==> config.mk <==
export PLATFORM = asap7
export DESIGN_NAME = game_score_ctrl
export DESIGN_NICKNAME = d
export VERILOG_FILES = /design/src/rtl/game_pkg.sv /design/src/rtl/btn_debounce.sv /design/src/rtl/game_score_ctrl.sv
export SDC_FILE = /design/constraint.sdc
export NUM_CORES = 1
export LEC_CHECK = 0
export ABC_CLOCK_PERIOD_IN_PS = 323
export BUFFER_PORTS_ARGS = -buffer_cell BUFx2_ASAP7_75t_R
export CAP_MARGIN = 15
export CORE_ASPECT_RATIO = 0.5
export CORE_UTILIZATION = 35
export CORNER = BC
export CTS_CLUSTER_SIZE = 16
export DETAILED_ROUTE_END_ITERATION = 8
export SYNTH_ARGS = -nofsm -noshare
export SYNTH_HDL_FRONTEND = slang
export SYNTH_HIERARCHICAL = 1
export SYNTH_MINIMUM_KEEP_SIZE = 0
export SYNTH_SLANG_ARGS = --single-unit
==> constraint.sdc <==
# times in ps, capacitances in fF
create_clock -name clk_25M_reg -period 323 [get_ports clk_25M_reg]
set_input_delay 32.3 -clock clk_25M_reg [delete_from_list [all_inputs] [get_ports clk_25M_reg]]
set_output_delay 32.3 -clock clk_25M_reg [all_outputs]
set_load 0.5 [all_outputs]
==> src/rtl/game_pkg.sv <==
// Shared constants for the game score controller: FSM encoding and 7-segment patterns.
// Segment bytes are {dp,g,f,e,d,c,b,a}, active low.
package game_pkg;

    localparam logic [1:0] ST_IDLE      = 2'd0;
    localparam logic [1:0] ST_PLAY      = 2'd1;
    localparam logic [1:0] ST_LOSE_WAIT = 2'd2;
    localparam logic [1:0] ST_OVER      = 2'd3;

    localparam logic [7:0] SEG_BLANK  = 8'hFF;
    localparam logic [7:0] SEG_DASH   = 8'hBF;
    localparam logic [7:0] SEG_DP_ON  = 8'h7F;

    function automatic logic [7:0] seg_digit(input logic [3:0] d);
        logic [7:0] s;
        case (d)
            4'd0:    s = 8'hC0;
            4'd1:    s = 8'hF9;
            4'd2:    s = 8'hA4;
            4'd3:    s = 8'hB0;
            4'd4:    s = 8'h99;
            4'd5:    s = 8'h92;
            4'd6:    s = 8'h82;
            4'd7:    s = 8'hF8;
            4'd8:    s = 8'h80;
            4'd9:    s = 8'h90;
            default: s = SEG_BLANK;
        endcase
        return s;
    endfunction

endpackage

==> src/rtl/btn_debounce.sv <==
// Push-button conditioner: 2-FF synchronizer, stable-time debounce, and a
// one-cycle pulse on each accepted rising edge.
module btn_debounce #(
    parameter int DEB_CYCLES = 250000
) (
    input  logic clk_25M_reg,
    input  logic rst_n,
    input  logic btn_i,
    output logic level_o,
    output logic pulse_o
);

    localparam int CW = $clog2(DEB_CYCLES + 1);

    logic          sync1_q, sync2_q;
    logic          level_q, level_d;
    logic          pulse_q, pulse_d;
    logic [CW-1:0] cnt_q, cnt_d;

    // Counter only runs while the synced input disagrees with the accepted level,
    // so any bounce back to the old level restarts the stable window.
    always_comb begin
        cnt_d   = '0;
        level_d = level_q;
        pulse_d = 1'b0;
        if (sync2_q != level_q) begin
            if (cnt_q == CW'(DEB_CYCLES - 1)) begin
                level_d = sync2_q;
                pulse_d = sync2_q;
            end else begin
                cnt_d = cnt_q + 1'b1;
            end
        end
    end

    always_ff @(posedge clk_25M_reg or negedge rst_n) begin
        if (!rst_n) begin
            sync1_q <= 1'b0;
            sync2_q <= 1'b0;
            level_q <= 1'b0;
            pulse_q <= 1'b0;
            cnt_q   <= '0;
        end else begin
            sync1_q <= btn_i;
            sync2_q <= sync1_q;
            level_q <= level_d;
            pulse_q <= pulse_d;
            cnt_q   <= cnt_d;
        end
    end

    assign level_o = level_q;
    assign pulse_o = pulse_q;

endmodule

==> src/rtl/game_score_ctrl.sv <==
// Game state machine for the ball/bar display: BCD score, lives, bar speed,
// and a multiplexed 4-digit 7-segment scan of the score.
module game_score_ctrl
    import game_pkg::*;
#(
    parameter int LIVES      = 3,
    parameter int DEB_CYCLES = 250000,
    parameter int SCAN_DIV   = 12500,
    parameter int SPEED_BASE = 2,
    parameter int SPEED_MAX  = 8,
    parameter int STEP_HITS  = 5
) (
    input  logic        clk_25M_reg,
    input  logic        rst_n,
    input  logic        get,
    input  logic        lose,
    input  logic        start_btn,
    output logic [3:0]  bar_move_speed,
    output logic        game_run,
    output logic        game_over,
    output logic [1:0]  lives,
    output logic [15:0] score_bcd,
    output logic [7:0]  seg,
    output logic [3:0]  an
);

    localparam int HW = $clog2(STEP_HITS + 1);
    localparam int SW = $clog2(SCAN_DIV + 1);

    function automatic logic [15:0] bcd_inc_sat(input logic [15:0] s);
        logic [15:0] r;
        logic        c;
        r = s;
        c = 1'b1;
        if (s != 16'h9999) begin
            for (int i = 0; i < 4; i++) begin
                if (c) begin
                    if (s[4*i +: 4] == 4'd9) begin
                        r[4*i +: 4] = 4'd0;
                    end else begin
                        r[4*i +: 4] = s[4*i +: 4] + 4'd1;
                        c = 1'b0;
                    end
                end
            end
        end
        return r;
    endfunction

    function automatic logic [3:0] speed_inc_sat(input logic [3:0] v);
        return (v >= 4'(SPEED_MAX)) ? 4'(SPEED_MAX) : v + 4'd1;
    endfunction

    logic [2:0]    get_sync_q, lose_sync_q;
    logic          get_p_q, lose_p_q;
    logic          lose_s;
    logic          start_p, start_lvl;

    logic [1:0]    state_q, state_d;
    logic [15:0]   score_q, score_d;
    logic [1:0]    lives_q, lives_d;
    logic [HW-1:0] hit_q, hit_d;
    logic [3:0]    speed_q, speed_d;
    logic          run_q, over_q;
    logic [3:0]    spd_out_q;

    logic [SW-1:0] scan_q, scan_d;
    logic [1:0]    dig_q, dig_d;
    logic [7:0]    seg_q, seg_d;
    logic [3:0]    an_q, an_d;

    btn_debounce #(
        .DEB_CYCLES(DEB_CYCLES)
    ) u_start_deb (
        .clk_25M_reg(clk_25M_reg),
        .rst_n      (rst_n),
        .btn_i      (start_btn),
        .level_o    (start_lvl),
        .pulse_o    (start_p)
    );

    assign lose_s = lose_sync_q[1];

    // Input synchronizers; the third stage holds the previous synced level for edge detect.
    always_ff @(posedge clk_25M_reg or negedge rst_n) begin
        if (!rst_n) begin
            get_sync_q  <= '0;
            lose_sync_q <= '0;
            get_p_q     <= 1'b0;
            lose_p_q    <= 1'b0;
        end else begin
            get_sync_q  <= {get_sync_q[1:0], get};
            lose_sync_q <= {lose_sync_q[1:0], lose};
            get_p_q     <= get_sync_q[1] & ~get_sync_q[2];
            lose_p_q    <= lose_sync_q[1] & ~lose_sync_q[2];
        end
    end

    always_comb begin
        state_d = state_q;
        score_d = score_q;
        lives_d = lives_q;
        hit_d   = hit_q;
        speed_d = speed_q;
        case (state_q)
            ST_IDLE: begin
                if (start_p) begin
                    score_d = '0;
                    lives_d = 2'(LIVES);
                    hit_d   = '0;
                    speed_d = 4'(SPEED_BASE);
                    state_d = ST_PLAY;
                end
            end
            ST_PLAY: begin
                if (lose_p_q) begin
                    lives_d = lives_q - 2'd1;
                    state_d = (lives_q <= 2'd1) ? ST_OVER : ST_LOSE_WAIT;
                end else if (get_p_q) begin
                    score_d = bcd_inc_sat(score_q);
                    if (hit_q == HW'(STEP_HITS - 1)) begin
                        hit_d   = '0;
                        speed_d = speed_inc_sat(speed_q);
                    end else begin
                        hit_d = hit_q + 1'b1;
                    end
                end
            end
            ST_LOSE_WAIT: begin
                if (!lose_s) state_d = ST_PLAY;
            end
            default: begin
                if (start_p) state_d = ST_IDLE;
            end
        endcase
    end

    // Status outputs decode the next state so they change together with state_q.
    always_ff @(posedge clk_25M_reg or negedge rst_n) begin
        if (!rst_n) begin
            state_q   <= ST_IDLE;
            score_q   <= '0;
            lives_q   <= 2'(LIVES);
            hit_q     <= '0;
            speed_q   <= '0;
            run_q     <= 1'b0;
            over_q    <= 1'b0;
            spd_out_q <= '0;
        end else begin
            state_q   <= state_d;
            score_q   <= score_d;
            lives_q   <= lives_d;
            hit_q     <= hit_d;
            speed_q   <= speed_d;
            run_q     <= (state_d == ST_PLAY);
            over_q    <= (state_d == ST_OVER);
            spd_out_q <= (state_d == ST_PLAY || state_d == ST_LOSE_WAIT) ? speed_d : 4'd0;
        end
    end

    always_comb begin
        scan_d = scan_q + 1'b1;
        dig_d  = dig_q;
        if (scan_q == SW'(SCAN_DIV - 1)) begin
            scan_d = '0;
            dig_d  = dig_q + 2'd1;
        end
        an_d = ~(4'b0001 << dig_q);
        if (state_q == ST_IDLE) begin
            seg_d = SEG_DASH;
        end else begin
            seg_d = seg_digit(score_q[4*dig_q +: 4]);
        end
        if (state_q == ST_OVER) seg_d = seg_d & SEG_DP_ON;
    end

    always_ff @(posedge clk_25M_reg or negedge rst_n) begin
        if (!rst_n) begin
            scan_q <= '0;
            dig_q  <= '0;
            seg_q  <= SEG_BLANK;
            an_q   <= 4'b1110;
        end else begin
            scan_q <= scan_d;
            dig_q  <= dig_d;
            seg_q  <= seg_d;
            an_q   <= an_d;
        end
    end

    assign bar_move_speed = spd_out_q;
    assign game_run       = run_q;
    assign game_over      = over_q;
    assign lives          = lives_q;
    assign score_bcd      = score_q;
    assign seg            = seg_q;
    assign an             = an_q;

endmodule

==> impl_metrics.prom, run 1 <==
# TYPE chip_impl_metric gauge
chip_impl_info{name="status",value="finished, final reports clean"} 1
chip_impl_metric{name="grt_pass1_wl",unit="mm"} 1.96
chip_impl_metric{name="cts_repair_resize_count",unit=""} 0
chip_impl_info{name="min_path_type",value="input pin to flop"} 1
chip_impl_metric{name="pre_cts_ws",unit="ps"} 76.8
chip_impl_metric{name="insertion_delay",unit="ps"} 49
chip_impl_info{name="synthFlopType",value="DFFASRHQNx1_ASAP7_75t_R"} 1
chip_impl_metric{name="placement.cell_area",unit="um2"} 76.7
chip_impl_metric{name="yosysSeqAreaShare",unit="%"} 50.2
chip_impl_metric{name="place_hpwl",unit="um"} 894
chip_impl_metric{name="power_per_cell_area",unit="nW/um2"} 7020
chip_impl_metric{name="initial_core_util",unit="%"} 35.8
chip_impl_metric{name="boundaryPins",unit=""} 41
chip_impl_metric{name="synth_async_sr_flop_share",unit="%"} 100
chip_impl_info{name="critical_path.endpoint_type",value="flop"} 1
chip_impl_metric{name="drt-wirelength-per-cell",unit="um"} 1.78
chip_impl_metric{name="final_max_slew_viol_count",unit=""} 0
chip_impl_metric{name="part_of_the_power_in_registers",unit="%"} 48.1
chip_impl_info{name="unrepaired_setup_endpoints_after_global_routing",value="false"} 1
chip_impl_info{name="leading_cell_types_in_the_layout_fill_and_taps_excluded",value="DFFASRHQNx1_ASAP7_75t_R, TIEHIx1_ASAP7_75t_R, INVx1_ASAP7_75t_R"} 1
chip_impl_metric{name="number_of_global_route_vias_before_repair",unit=""} 4161
chip_impl_metric{name="die_h",unit="um"} 11.9
chip_impl_metric{name="worst_pin_slew",unit="ps"} 122
chip_impl_info{name="root_buffer",value="BUFx4_ASAP7_75t_R"} 1
chip_impl_metric{name="reg2reg_slack",unit="ps"} 72
chip_impl_info{name="worst_hold_startpoint",value="start_btn"} 1
chip_impl_metric{name="detailroute.wirelength.m4",unit="um"} 68
chip_impl_metric{name="critPathRequiredTime",unit="ps"} 360
chip_impl_info{name="path_cells",value="INVx1, AND2x2, AND5x1, OR3x1, OR3x1, AND3x1"} 1
chip_impl_metric{name="fin_util",unit="%"} 41.0
chip_impl_metric{name="cell_area_after_synthesis",unit="um2"} 68.7
chip_impl_metric{name="synthCells",unit=""} 465
chip_impl_metric{name="fp.dieW",unit="um"} 21.8
chip_impl_metric{name="drcViolationCount",unit=""} 0
chip_impl_metric{name="power_switching_share",unit="%"} 29.4
chip_impl_metric{name="power_leakage",unit="nW"} 39.5
chip_impl_metric{name="postSynthRegisterBits",unit=""} 91
chip_impl_metric{name="detail_route.wirelength",unit="mm"} 1.20
chip_impl_metric{name="fin_ws",unit="ps"} 72.0
chip_impl_metric{name="clockBufferDepth",unit=""} 2
chip_impl_metric{name="m2Wirelength",unit="um"} 483
chip_impl_metric{name="cp_slowest_stage_delay",unit="ps"} 57
chip_impl_metric{name="yosys.cell_types.count",unit=""} 42
chip_impl_info{name="capture_point_of_the_worst_reg_to_reg_path",value="score_bcd[11]"} 1
chip_impl_metric{name="internal_power",unit="mW"} 0.391
chip_impl_metric{name="relative_max_transition_margin",unit="%"} 61.9
chip_impl_metric{name="layout-drive-gt1-share",unit="%"} 26.9
chip_impl_metric{name="die_footprint",unit="um2"} 260
chip_impl_metric{name="clkSlewWorstSetupHoldPaths",unit="ps"} 19
chip_impl_metric{name="drt_iter0_markers",unit=""} 132
chip_impl_metric{name="net_count_final",unit=""} 604
chip_impl_metric{name="gr-total-overflow",unit=""} 0
chip_impl_info{name="crit_path_end",value="score_bcd[11]"} 1
chip_impl_info{name="timing.critical_path.slowest_stage_cell",value="DFFASRHQNx1_ASAP7_75t_R"} 1
chip_impl_metric{name="critical_path.max_fanout",unit=""} 16
chip_impl_info{name="reg2reg_from",value="state_q[0]"} 1
chip_impl_info{name="criticalPathCategory",value="flop to flop"} 1
chip_impl_metric{name="ctsHtreeMaxLevel",unit=""} 3
chip_impl_metric{name="place.port_buffers",unit=""} 40
chip_impl_metric{name="num_vias",unit=""} 4509
chip_impl_metric{name="core",unit="um2"} 192
chip_impl_metric{name="power.share.clock",unit="%"} 46.7
chip_impl_metric{name="grt_start_max_net_pins",unit=""} 36
chip_impl_metric{name="post-route-min-period",unit="ps"} 251
chip_impl_metric{name="worst-endpoint-arrival",unit="ps"} 288
chip_impl_metric{name="combinationalPowerShare",unit="%"} 5.2
chip_impl_metric{name="hold_slack",unit="ps"} 4.75
chip_impl_info{name="critical-path-top-cell-by-count",value="OR3x1_ASAP7_75t_R"} 1
chip_impl_info{name="tritoncts",value="done"} 1
chip_impl_metric{name="setup_viol",unit=""} 0
chip_impl_metric{name="final_area",unit="um2"} 78.8
chip_impl_metric{name="timing.clock.skew",unit="ps"} 3.67
chip_impl_info{name="worst_setup_path_start_kind",value="flop"} 1
chip_impl_metric{name="number_of_clock_sinks_seen_by_cts",unit=""} 91
chip_impl_metric{name="cts_buffer_count",unit=""} 9
chip_impl_metric{name="max_cap_violations",unit=""} 0
chip_impl_metric{name="place_congestion",unit=""} 0.560
chip_impl_info{name="setup.worst_path.start",value="state_q[0]"} 1
chip_impl_metric{name="finalHoldViolCount",unit=""} 0
chip_impl_metric{name="num_antenna_cells",unit=""} 0
chip_impl_metric{name="switching_power",unit="mW"} 0.163
chip_impl_metric{name="syn2layout_area_growth",unit="%"} 14.7
chip_impl_metric{name="post_synth.cell_area_avg",unit="um2"} 0.148
chip_impl_metric{name="core.rowCount",unit=""} 36
chip_impl_metric{name="achievable-frequency",unit="GHz"} 3.98
chip_impl_metric{name="fin_setup_tns",unit="ps"} 0
chip_impl_metric{name="r2r.worst_path.cells",unit=""} 6
chip_impl_metric{name="m3_wl_post_dr",unit="um"} 615
chip_impl_metric{name="finalCritPeriodShare",unit="%"} 77.7
chip_impl_metric{name="detail_route.first_pass.iterations",unit=""} 3
chip_impl_metric{name="detail-route-antenna-nets",unit=""} 0
chip_impl_metric{name="vias_per_cell",unit=""} 6.69
chip_impl_metric{name="peakVddDrop",unit="V"} 0.00249
chip_impl_metric{name="global_route.usage.total",unit="%"} 5.82
chip_impl_metric{name="ys_warn_count",unit=""} 33
## kinds of logic after synthesis
logic type	count (synthesis)	synth area share (%)
compound gates	86	13.9
xor+xnor	23	5.39
buf+inv	95	6.91
flops	91	50.2
other cells	2	0.127
simple gates	168	23.5
## worst max-delay path: cells and delay by family, from the launching register on
family,cells,cell delay [ps]
flops,1,57
simple gates,5,153
buf+inv,1,26
## synth_stat cells (all sizes together) (4+ instances only)
library cell	count	area share (%)
OR5	4	0.68
AND5	5	0.85
OR3	25	3.5
OA211	9	1.5
AND3	26	3.3
AND4	15	2.3
NAND2	16	2.0
OAI21	15	2.5
AO21	30	3.8
AND2	24	3.1
XOR2	9	2.1
XNOR2	14	3.3
DFFASRHQN	91	50
OR4	18	2.7
OR2	11	1.5
NOR2	20	2.5
OA21	13	1.9
INV	78	5.0
AO32	4	0.68
AOI21	4	0.68
BUF	17	1.9
## power by group through the flow
stage	Clock [mW]	Combinational, mW	Sequential [mW]
after floorplan	0	0.0162	0.274
after global placement	0	0.0270	0.274
after detailed placement	0	0.0271	0.274
after CTS	0.264	0.0287	0.266
after global routing	0.275	0.0315	0.266
final	0.258	0.0290	0.266
## final cells by class
class	count	area (um2)
Fill cell	1005	113
Clock inverter	1	0.0875
Multi-Input combinational cell	277	29.4
Clock buffer	13	1.57
Inverter	78	3.43
Sequential cell	91	34.5
Timing Repair Buffer	51	3.78
Tie cell	91	3.98
Tap cell	72	2.10
## metrics by stage
step	cells	power (mW)
5_1_grt	674	0.573
6_report	674	0.553
2_1_floorplan	554	0.290
4_1_cts	673	0.559
3_3_place_gp	653	0.301
3_5_place_dp	653	0.301
## timing repair
action,4_1_cts,5_1_grt
endpoints found under the hold margin,3,3
hold buffers,6,1
setup buffers,0,0
## worst min-delay path by stage
stage,end,slack (ps),cells after the start
2_1_floorplan,an[1],7,0
3_3_place_gp,get_sync_q[1],31,1
3_5_place_dp,u_start_deb/sync2_q,31,1
4_1_cts,bar_move_speed[3],0.08,1
5_1_grt,get_sync_q[0],0.4,3
6_report,u_start_deb/sync1_q,5,3
## registers in the layout, indices dropped and copies added, names as in the netlist, 2 cells and up
name               count
an                     4
speed_q                4
u_start_deb/cnt_q     18
scan_q                14
bar_move_speed         4
score_bcd             16
state_q                2
hit_q                  3
seg                    8
get_sync_q             3
lives                  2
dig_q                  2
lose_sync_q            3
## metal layers
metal | global-route usage, % | share of wire (%) | up-vias
M2 | 12.8 | 40 | 2564
M1 | - | - | 1742
M5 | 1.54 | 2.7 | 0
M3 | 12.0 | 51 | 161
M4 | 2.05 | 5.7 | 42
M6 | 0 | 0 | 0
M7 | 0 | 0 | -
(Power assumes the default switching activity.)
==> run 2: changes to the inputs <==
ABC_CLOCK_PERIOD_IN_PS = 220   (was 323)
clock period = 220 ps   (was 323 ps; I/O delays follow)
==> run 2 against run 1 <==
Clock power grew 57%. Largest cell class unchanged. Worst hold slack gained 0.068 ps. Global-route usage is 0.30 points higher. Clock skew increased by 1.5 ps. Critical path type unchanged. Critical path depth increased by 1. Fmax rose by 16%. Sequential share of layout area decreased by 2.3 points. Critical endpoint is now score_bcd[6]. Register-to-register slack got worse by 68 ps. First-iteration DRC count decreased by 32%.
==> impl_metrics.prom, run 2 (synthesis results as in run 1) <==
# TYPE chip_impl_metric gauge
chip_impl_metric{name="drt-wirelength-per-cell",unit="um"} 1.71
chip_impl_info{name="tritoncts",value="done"} 1
chip_impl_info{name="biggest_register",value="u_start_deb/cnt_q"} 1
chip_impl_info{name="status",value="finished, final reports clean"} 1
chip_impl_metric{name="core.rowCount",unit=""} 36
chip_impl_metric{name="syn2layout_area_growth",unit="%"} 21.1
chip_impl_info{name="cpLargestDelayFamily",value="simple AND/OR/NAND/NOR gates"} 1
chip_impl_info{name="root_buffer",value="BUFx4_ASAP7_75t_R"} 1
chip_impl_metric{name="vias_per_cell",unit=""} 6.43
chip_impl_metric{name="insertion_delay",unit="ps"} 51
chip_impl_metric{name="die_footprint",unit="um2"} 260
chip_impl_metric{name="number_of_clock_sinks_seen_by_cts",unit=""} 91
chip_impl_metric{name="fin_util",unit="%"} 43.3
chip_impl_metric{name="gr-total-overflow",unit=""} 0
chip_impl_metric{name="fin_setup_tns",unit="ps"} 0
chip_impl_metric{name="drt_iter0_markers",unit=""} 90
chip_impl_metric{name="num_vias",unit=""} 4642
chip_impl_metric{name="die_h",unit="um"} 11.9
chip_impl_metric{name="relative_max_transition_margin",unit="%"} 81.5
chip_impl_metric{name="boundaryPins",unit=""} 41
chip_impl_metric{name="timing.clock.skew",unit="ps"} 5.21
chip_impl_metric{name="place_congestion",unit=""} 0.593
chip_impl_metric{name="grt_pass1_wl",unit="mm"} 2.07
chip_impl_metric{name="detail_route.wirelength",unit="mm"} 1.23
chip_impl_metric{name="drcViolationCount",unit=""} 0
chip_impl_metric{name="detail_route.first_pass.iterations",unit=""} 4
chip_impl_metric{name="worst_pin_slew",unit="ps"} 59.1
chip_impl_metric{name="worst-endpoint-arrival",unit="ps"} 253
chip_impl_metric{name="power_per_cell_area",unit="nW/um2"} 10100
chip_impl_info{name="timing.critical_path.slowest_stage_cell",value="DFFASRHQNx1_ASAP7_75t_R"} 1
chip_impl_metric{name="achievable-frequency",unit="GHz"} 4.63
chip_impl_info{name="unrepaired_setup_endpoints_after_global_routing",value="false"} 1
chip_impl_metric{name="initial_core_util",unit="%"} 35.8
chip_impl_info{name="path_cells",value="BUFx3, AND2x2, BUFx6f, AND2x2, OR4x1, XNOR2x2, AND2x2"} 1
chip_impl_metric{name="detail-route-antenna-nets",unit=""} 0
chip_impl_metric{name="layout-drive-gt1-share",unit="%"} 32.5
chip_impl_info{name="critical_path.endpoint_type",value="flop"} 1
chip_impl_metric{name="fp.dieW",unit="um"} 21.8
chip_impl_metric{name="m2Wirelength",unit="um"} 519
chip_impl_metric{name="final_max_slew_viol_count",unit=""} 0
chip_impl_info{name="critical-path-top-cell-by-count",value="AND2x2_ASAP7_75t_R"} 1
chip_impl_metric{name="global_route.usage.total",unit="%"} 6.12
chip_impl_metric{name="largest_register_ff_count",unit=""} 18
chip_impl_info{name="min_path_type",value="input pin to flop"} 1
chip_impl_metric{name="finalHoldViolCount",unit=""} 0
chip_impl_metric{name="power_leakage",unit="nW"} 45.6
chip_impl_metric{name="cp_num_buf_inv",unit=""} 2
chip_impl_metric{name="peakVddDrop",unit="V"} 0.00371
chip_impl_metric{name="setup_viol",unit=""} 0
chip_impl_metric{name="cp_slowest_stage_delay",unit="ps"} 54
chip_impl_metric{name="clkSlewWorstSetupHoldPaths",unit="ps"} 20
chip_impl_metric{name="detailroute.wirelength.m4",unit="um"} 78
chip_impl_info{name="criticalPathCategory",value="flop to flop"} 1
chip_impl_metric{name="cts_buffer_count",unit=""} 9
chip_impl_metric{name="finalCritPeriodShare",unit="%"} 98.2
chip_impl_metric{name="core",unit="um2"} 192
chip_impl_metric{name="layout.area.seq",unit="um2"} 34.5
chip_impl_metric{name="ctsHtreeMaxLevel",unit=""} 3
chip_impl_metric{name="place_hpwl",unit="um"} 924
chip_impl_metric{name="hold_slack",unit="ps"} 4.82
chip_impl_metric{name="num_antenna_cells",unit=""} 0
chip_impl_metric{name="max_cap_violations",unit=""} 0
chip_impl_metric{name="post-route-min-period",unit="ps"} 216
chip_impl_metric{name="critPathRequiredTime",unit="ps"} 257
chip_impl_info{name="leading_cell_types_in_the_layout_fill_and_taps_excluded",value="DFFASRHQNx1_ASAP7_75t_R, TIEHIx1_ASAP7_75t_R, INVx1_ASAP7_75t_R"} 1
chip_impl_metric{name="multi_input_gate_area_in_the_final_layout",unit="um2"} 29.4
chip_impl_metric{name="fill_cells",unit=""} 988
chip_impl_metric{name="place.port_buffers",unit=""} 40
chip_impl_metric{name="placement.cell_area",unit="um2"} 80.5
chip_impl_metric{name="clockBufferDepth",unit=""} 2
chip_impl_metric{name="critical_path.max_fanout",unit=""} 15
chip_impl_metric{name="grt_start_max_net_pins",unit=""} 40
chip_impl_metric{name="net_count_final",unit=""} 650
chip_impl_metric{name="final_area",unit="um2"} 83.3
chip_impl_metric{name="m3_wl_post_dr",unit="um"} 600
chip_impl_info{name="worst_setup_path_start_kind",value="flop"} 1
chip_impl_metric{name="number_of_global_route_vias_before_repair",unit=""} 4341
## run 2: routing by layer
| metal | up-vias | part of all wire (%) | track usage [%] |
|---|---|---|---|
| M7 | - | 0 | 0 |
| M6 | 0 | 0 | 0 |
| M5 | 0 | 2.8 | 1.38 |
| M4 | 41 | 6.3 | 1.95 |
| M3 | 184 | 49 | 12.0 |
| M2 | 2582 | 42 | 14.5 |
| M1 | 1835 | - | - |
## run 2: cell type report
| cell class | count | area share (%) |
|---|---|---|
| Sequential cell | 91 | 41.4 |
| Multi-Input combinational cell | 277 | 35.3 |
| Timing Repair Buffer | 97 | 9.56 |
| Tie cell | 91 | 4.78 |
| Inverter | 78 | 4.12 |
| Tap cell | 72 | 2.52 |
| Clock buffer | 12 | 1.80 |
| Clock inverter | 4 | 0.438 |
## run 2: worst paths after layout
kind | startpoint | cells after the start | endpoint | slack, ps
setup / recovery | state_q[1] | 7 | score_bcd[6] | 4
hold / removal | start_btn | 4 | u_start_deb/sync1_q | 5
setup reg to reg | state_q[1] | 7 | score_bcd[6] | 4
hold reg to reg | lose_sync_q[0] | 1 | lose_sync_q[1] | 28
max in group asynchronous | rst_n | 4 | lives[1] | 168
min in group asynchronous | rst_n | 4 | score_bcd[6] | 10
## run 2: stage by stage
stage,total power [mW],worst slack (ps),instances
floorplan,0.426,-11.6,554
global placement,0.447,9.41,694
detailed placement,0.447,8.83,694
CTS,0.851,6.08,722
global route,0.875,0.770,722
finish,0.844,3.98,722
## run 2: tightest hold or removal path: stages
cell	delay, ps
BUFx2_ASAP7_75t_R	10
BUFx2_ASAP7_75t_R	12
BUFx2_ASAP7_75t_R	12
BUFx2_ASAP7_75t_R	12
## run 2: where the power goes
part           switching [mW]  internal (mW)
Combinational          0.0362         0.0149
Clock                   0.224          0.181
Sequential            0.00249          0.385
Total                   0.262          0.582
## run 2: timing repair
item	in CTS	in global routing
hold buffers	12	0
setup buffers	0	0
hold endpoints to repair	17	0
resized for setup	0	1
setup endpoints to repair	0	1
==> run 3: changes to the inputs <==
PLACE_DENSITY_LB_ADDON = 0.15   (was default)
==> run 3 against run 2 <==
Via count shrank 0.95%. Global-route usage about the same. Final cell count is 0.14% lower. Setup slack gained 3.1 ps. Clock skew is 0.49 ps lower. Fmax is 1.4% higher. Critical endpoint is now scan_q[13].
==> impl_metrics.prom, run 3 (synthesis results as in run 1) <==
# TYPE chip_impl_metric gauge
chip_impl_info{name="status",value="finished, final reports clean"} 1
chip_impl_metric{name="layout-drive-gt1-share",unit="%"} 32.2
chip_impl_metric{name="drt_iter0_markers",unit=""} 104
chip_impl_metric{name="peakVddDrop",unit="V"} 0.00521
chip_impl_metric{name="fin_util",unit="%"} 43.3
chip_impl_metric{name="syn2layout_area_growth",unit="%"} 20.9
chip_impl_metric{name="cp_slowest_stage_delay",unit="ps"} 47
chip_impl_metric{name="worst-endpoint-arrival",unit="ps"} 251
chip_impl_metric{name="core.rowCount",unit=""} 36
chip_impl_metric{name="global_route.usage.total",unit="%"} 6.15
chip_impl_metric{name="multi_input_gate_area_in_the_final_layout",unit="um2"} 29.4
chip_impl_metric{name="layoutNonFillerInstCount",unit=""} 721
chip_impl_metric{name="grt_start_max_net_pins",unit=""} 34
chip_impl_metric{name="place_hpwl",unit="um"} 962
chip_impl_info{name="critical-path-top-cell-by-count",value="OR4x2_ASAP7_75t_R"} 1
chip_impl_metric{name="power_leakage",unit="nW"} 45.6
chip_impl_metric{name="grt_pass1_wl",unit="mm"} 2.07
chip_impl_metric{name="vias_per_cell",unit=""} 6.38
chip_impl_metric{name="detail_route.wirelength",unit="mm"} 1.26
chip_impl_metric{name="achievable-frequency",unit="GHz"} 4.70
chip_impl_metric{name="fp.dieW",unit="um"} 21.8
chip_impl_metric{name="drcViolationCount",unit=""} 0
chip_impl_info{name="reg2reg_from",value="scan_q[4]"} 1
chip_impl_metric{name="insertion_delay",unit="ps"} 51
chip_impl_metric{name="cts_repair_resize_count",unit=""} 0
chip_impl_info{name="biggest_register",value="u_start_deb/cnt_q"} 1
chip_impl_metric{name="critPathRequiredTime",unit="ps"} 258
chip_impl_metric{name="ctsHtreeMaxLevel",unit=""} 3
chip_impl_metric{name="die_h",unit="um"} 11.9
chip_impl_info{name="criticalPathCategory",value="flop to flop"} 1
chip_impl_metric{name="largest_register_ff_count",unit=""} 18
chip_impl_metric{name="relative_max_transition_margin",unit="%"} 61.7
chip_impl_metric{name="timing.clock.skew",unit="ps"} 4.72
chip_impl_metric{name="place.port_buffers",unit=""} 40
chip_impl_info{name="root_buffer",value="BUFx4_ASAP7_75t_R"} 1
chip_impl_metric{name="number_of_global_route_vias_before_repair",unit=""} 4293
chip_impl_metric{name="place_congestion",unit=""} 0.561
chip_impl_info{name="timing.critical_path.slowest_stage_cell",value="DFFASRHQNx1_ASAP7_75t_R"} 1
chip_impl_metric{name="number_of_clock_sinks_seen_by_cts",unit=""} 91
chip_impl_metric{name="layout.area.seq",unit="um2"} 34.5
chip_impl_metric{name="critical_path.max_fanout",unit=""} 3
chip_impl_metric{name="initial_core_util",unit="%"} 35.8
chip_impl_metric{name="worst_pin_slew",unit="ps"} 123
chip_impl_metric{name="num_vias",unit=""} 4598
chip_impl_metric{name="r2r.worst_path.cells",unit=""} 6
chip_impl_metric{name="detail-route-antenna-nets",unit=""} 0
chip_impl_metric{name="reg2reg_slack",unit="ps"} 7
chip_impl_info{name="capture_point_of_the_worst_reg_to_reg_path",value="scan_q[13]"} 1
chip_impl_metric{name="setup_viol",unit=""} 0
chip_impl_info{name="path_cells",value="OR5x1, OR3x2, OR4x2, OR4x2, XNOR2x1, AND2x4"} 1
chip_impl_metric{name="gr-total-overflow",unit=""} 0
chip_impl_metric{name="boundaryPins",unit=""} 41
chip_impl_info{name="worst_setup_path_start_kind",value="flop"} 1
chip_impl_metric{name="num_antenna_cells",unit=""} 0
chip_impl_metric{name="drt-wirelength-per-cell",unit="um"} 1.75
chip_impl_info{name="unrepaired_setup_endpoints_after_global_routing",value="false"} 1
chip_impl_metric{name="hold_slack",unit="ps"} 2.60
chip_impl_metric{name="post-route-min-period",unit="ps"} 213
chip_impl_metric{name="clkSlewWorstSetupHoldPaths",unit="ps"} 21
chip_impl_metric{name="finalHoldViolCount",unit=""} 0
chip_impl_metric{name="final_max_slew_viol_count",unit=""} 0
chip_impl_metric{name="finalCritPeriodShare",unit="%"} 96.8
chip_impl_metric{name="core",unit="um2"} 192
chip_impl_metric{name="die_footprint",unit="um2"} 260
chip_impl_metric{name="net_count_final",unit=""} 649
chip_impl_metric{name="clockBufferDepth",unit=""} 2
chip_impl_metric{name="numPlacedInstances",unit=""} 694
chip_impl_metric{name="detail_route.first_pass.iterations",unit=""} 3
chip_impl_info{name="tritoncts",value="done"} 1
chip_impl_info{name="min_path_type",value="input pin to asynchronous set/reset pin"} 1
chip_impl_info{name="leading_cell_types_in_the_layout_fill_and_taps_excluded",value="DFFASRHQNx1_ASAP7_75t_R, TIEHIx1_ASAP7_75t_R, INVx1_ASAP7_75t_R"} 1
chip_impl_metric{name="max_cap_violations",unit=""} 0
chip_impl_metric{name="fill_cells",unit=""} 989
chip_impl_info{name="critical_path.endpoint_type",value="flop"} 1
chip_impl_metric{name="power_per_cell_area",unit="nW/um2"} 10100
chip_impl_metric{name="cts_buffer_count",unit=""} 9
## run 3: metrics by stage
step | setup TNS [ps] | power, mW | instance area, um2 | worst slack (ps)
global route | 0 | 0.868 | 83.1 | 1.11
global placement | 0 | 0.447 | 80.5 | 10.1
finish | 0 | 0.838 | 83.1 | 7.03
CTS | 0 | 0.848 | 83.0 | 5.63
floorplan | -11.6 | 0.426 | 72.6 | -11.6
detailed placement | 0 | 0.447 | 80.5 | 8.15
## run 3: worst max path at each step
stage                       startpoint  slack, ps  depth (start not counted)           end
after CTS                   state_q[0]          6                          6  score_bcd[9]
final                        scan_q[4]          7                          6    scan_q[13]
after detailed placement    state_q[0]          8                          6  score_bcd[9]
after global placement       scan_q[4]         10                          6    scan_q[13]
after global routing      score_bcd[3]          1                          6  score_bcd[9]
after floorplan              scan_q[0]        -12                          6    scan_q[13]
## run 3: power breakdown
| part | internal (mW) | switching (mW) | leakage, nW |
|---|---|---|---|
| Sequential | 0.385 | 0.00285 | 9.66 |
| Combinational | 0.0140 | 0.0355 | 34.5 |
| Clock | 0.178 | 0.223 | 1.46 |
## run 3: what timing repair did
item / in CTS / in global routing
hold buffers: 10 / 0
endpoints found under the setup margin: 0 / 4
setup buffers: 0 / 1
hold endpoints to repair: 20 / 0
## run 3: per-layer routing
layer  track usage [%]  up-vias  routed length (um)
M1                   -     1833                   -
M2                14.0     2590                 542
M3                12.5      135                 628
M4                2.05       40                  63
M5                1.41        0                  28
M6                   0        0                   0
M7                   0        -                   0
## run 3: cell type report
type	instances	share of cell area [%]
Sequential cell	91	41.5
Tap cell	72	2.53
Tie cell	91	4.79
Clock inverter	4	0.438
Multi-Input combinational cell	277	35.4
Clock buffer	12	1.75
Inverter	78	4.12
Timing Repair Buffer	96	9.51
## run 3: worst max-delay path, delay by kind of cell, from the launching register on
| kind | cells | cell delay, ps |
|---|---|---|
| AND/OR/NAND/NOR | 5 | 144 |
| flip-flops | 1 | 47 |
| XOR/XNOR | 1 | 11 |
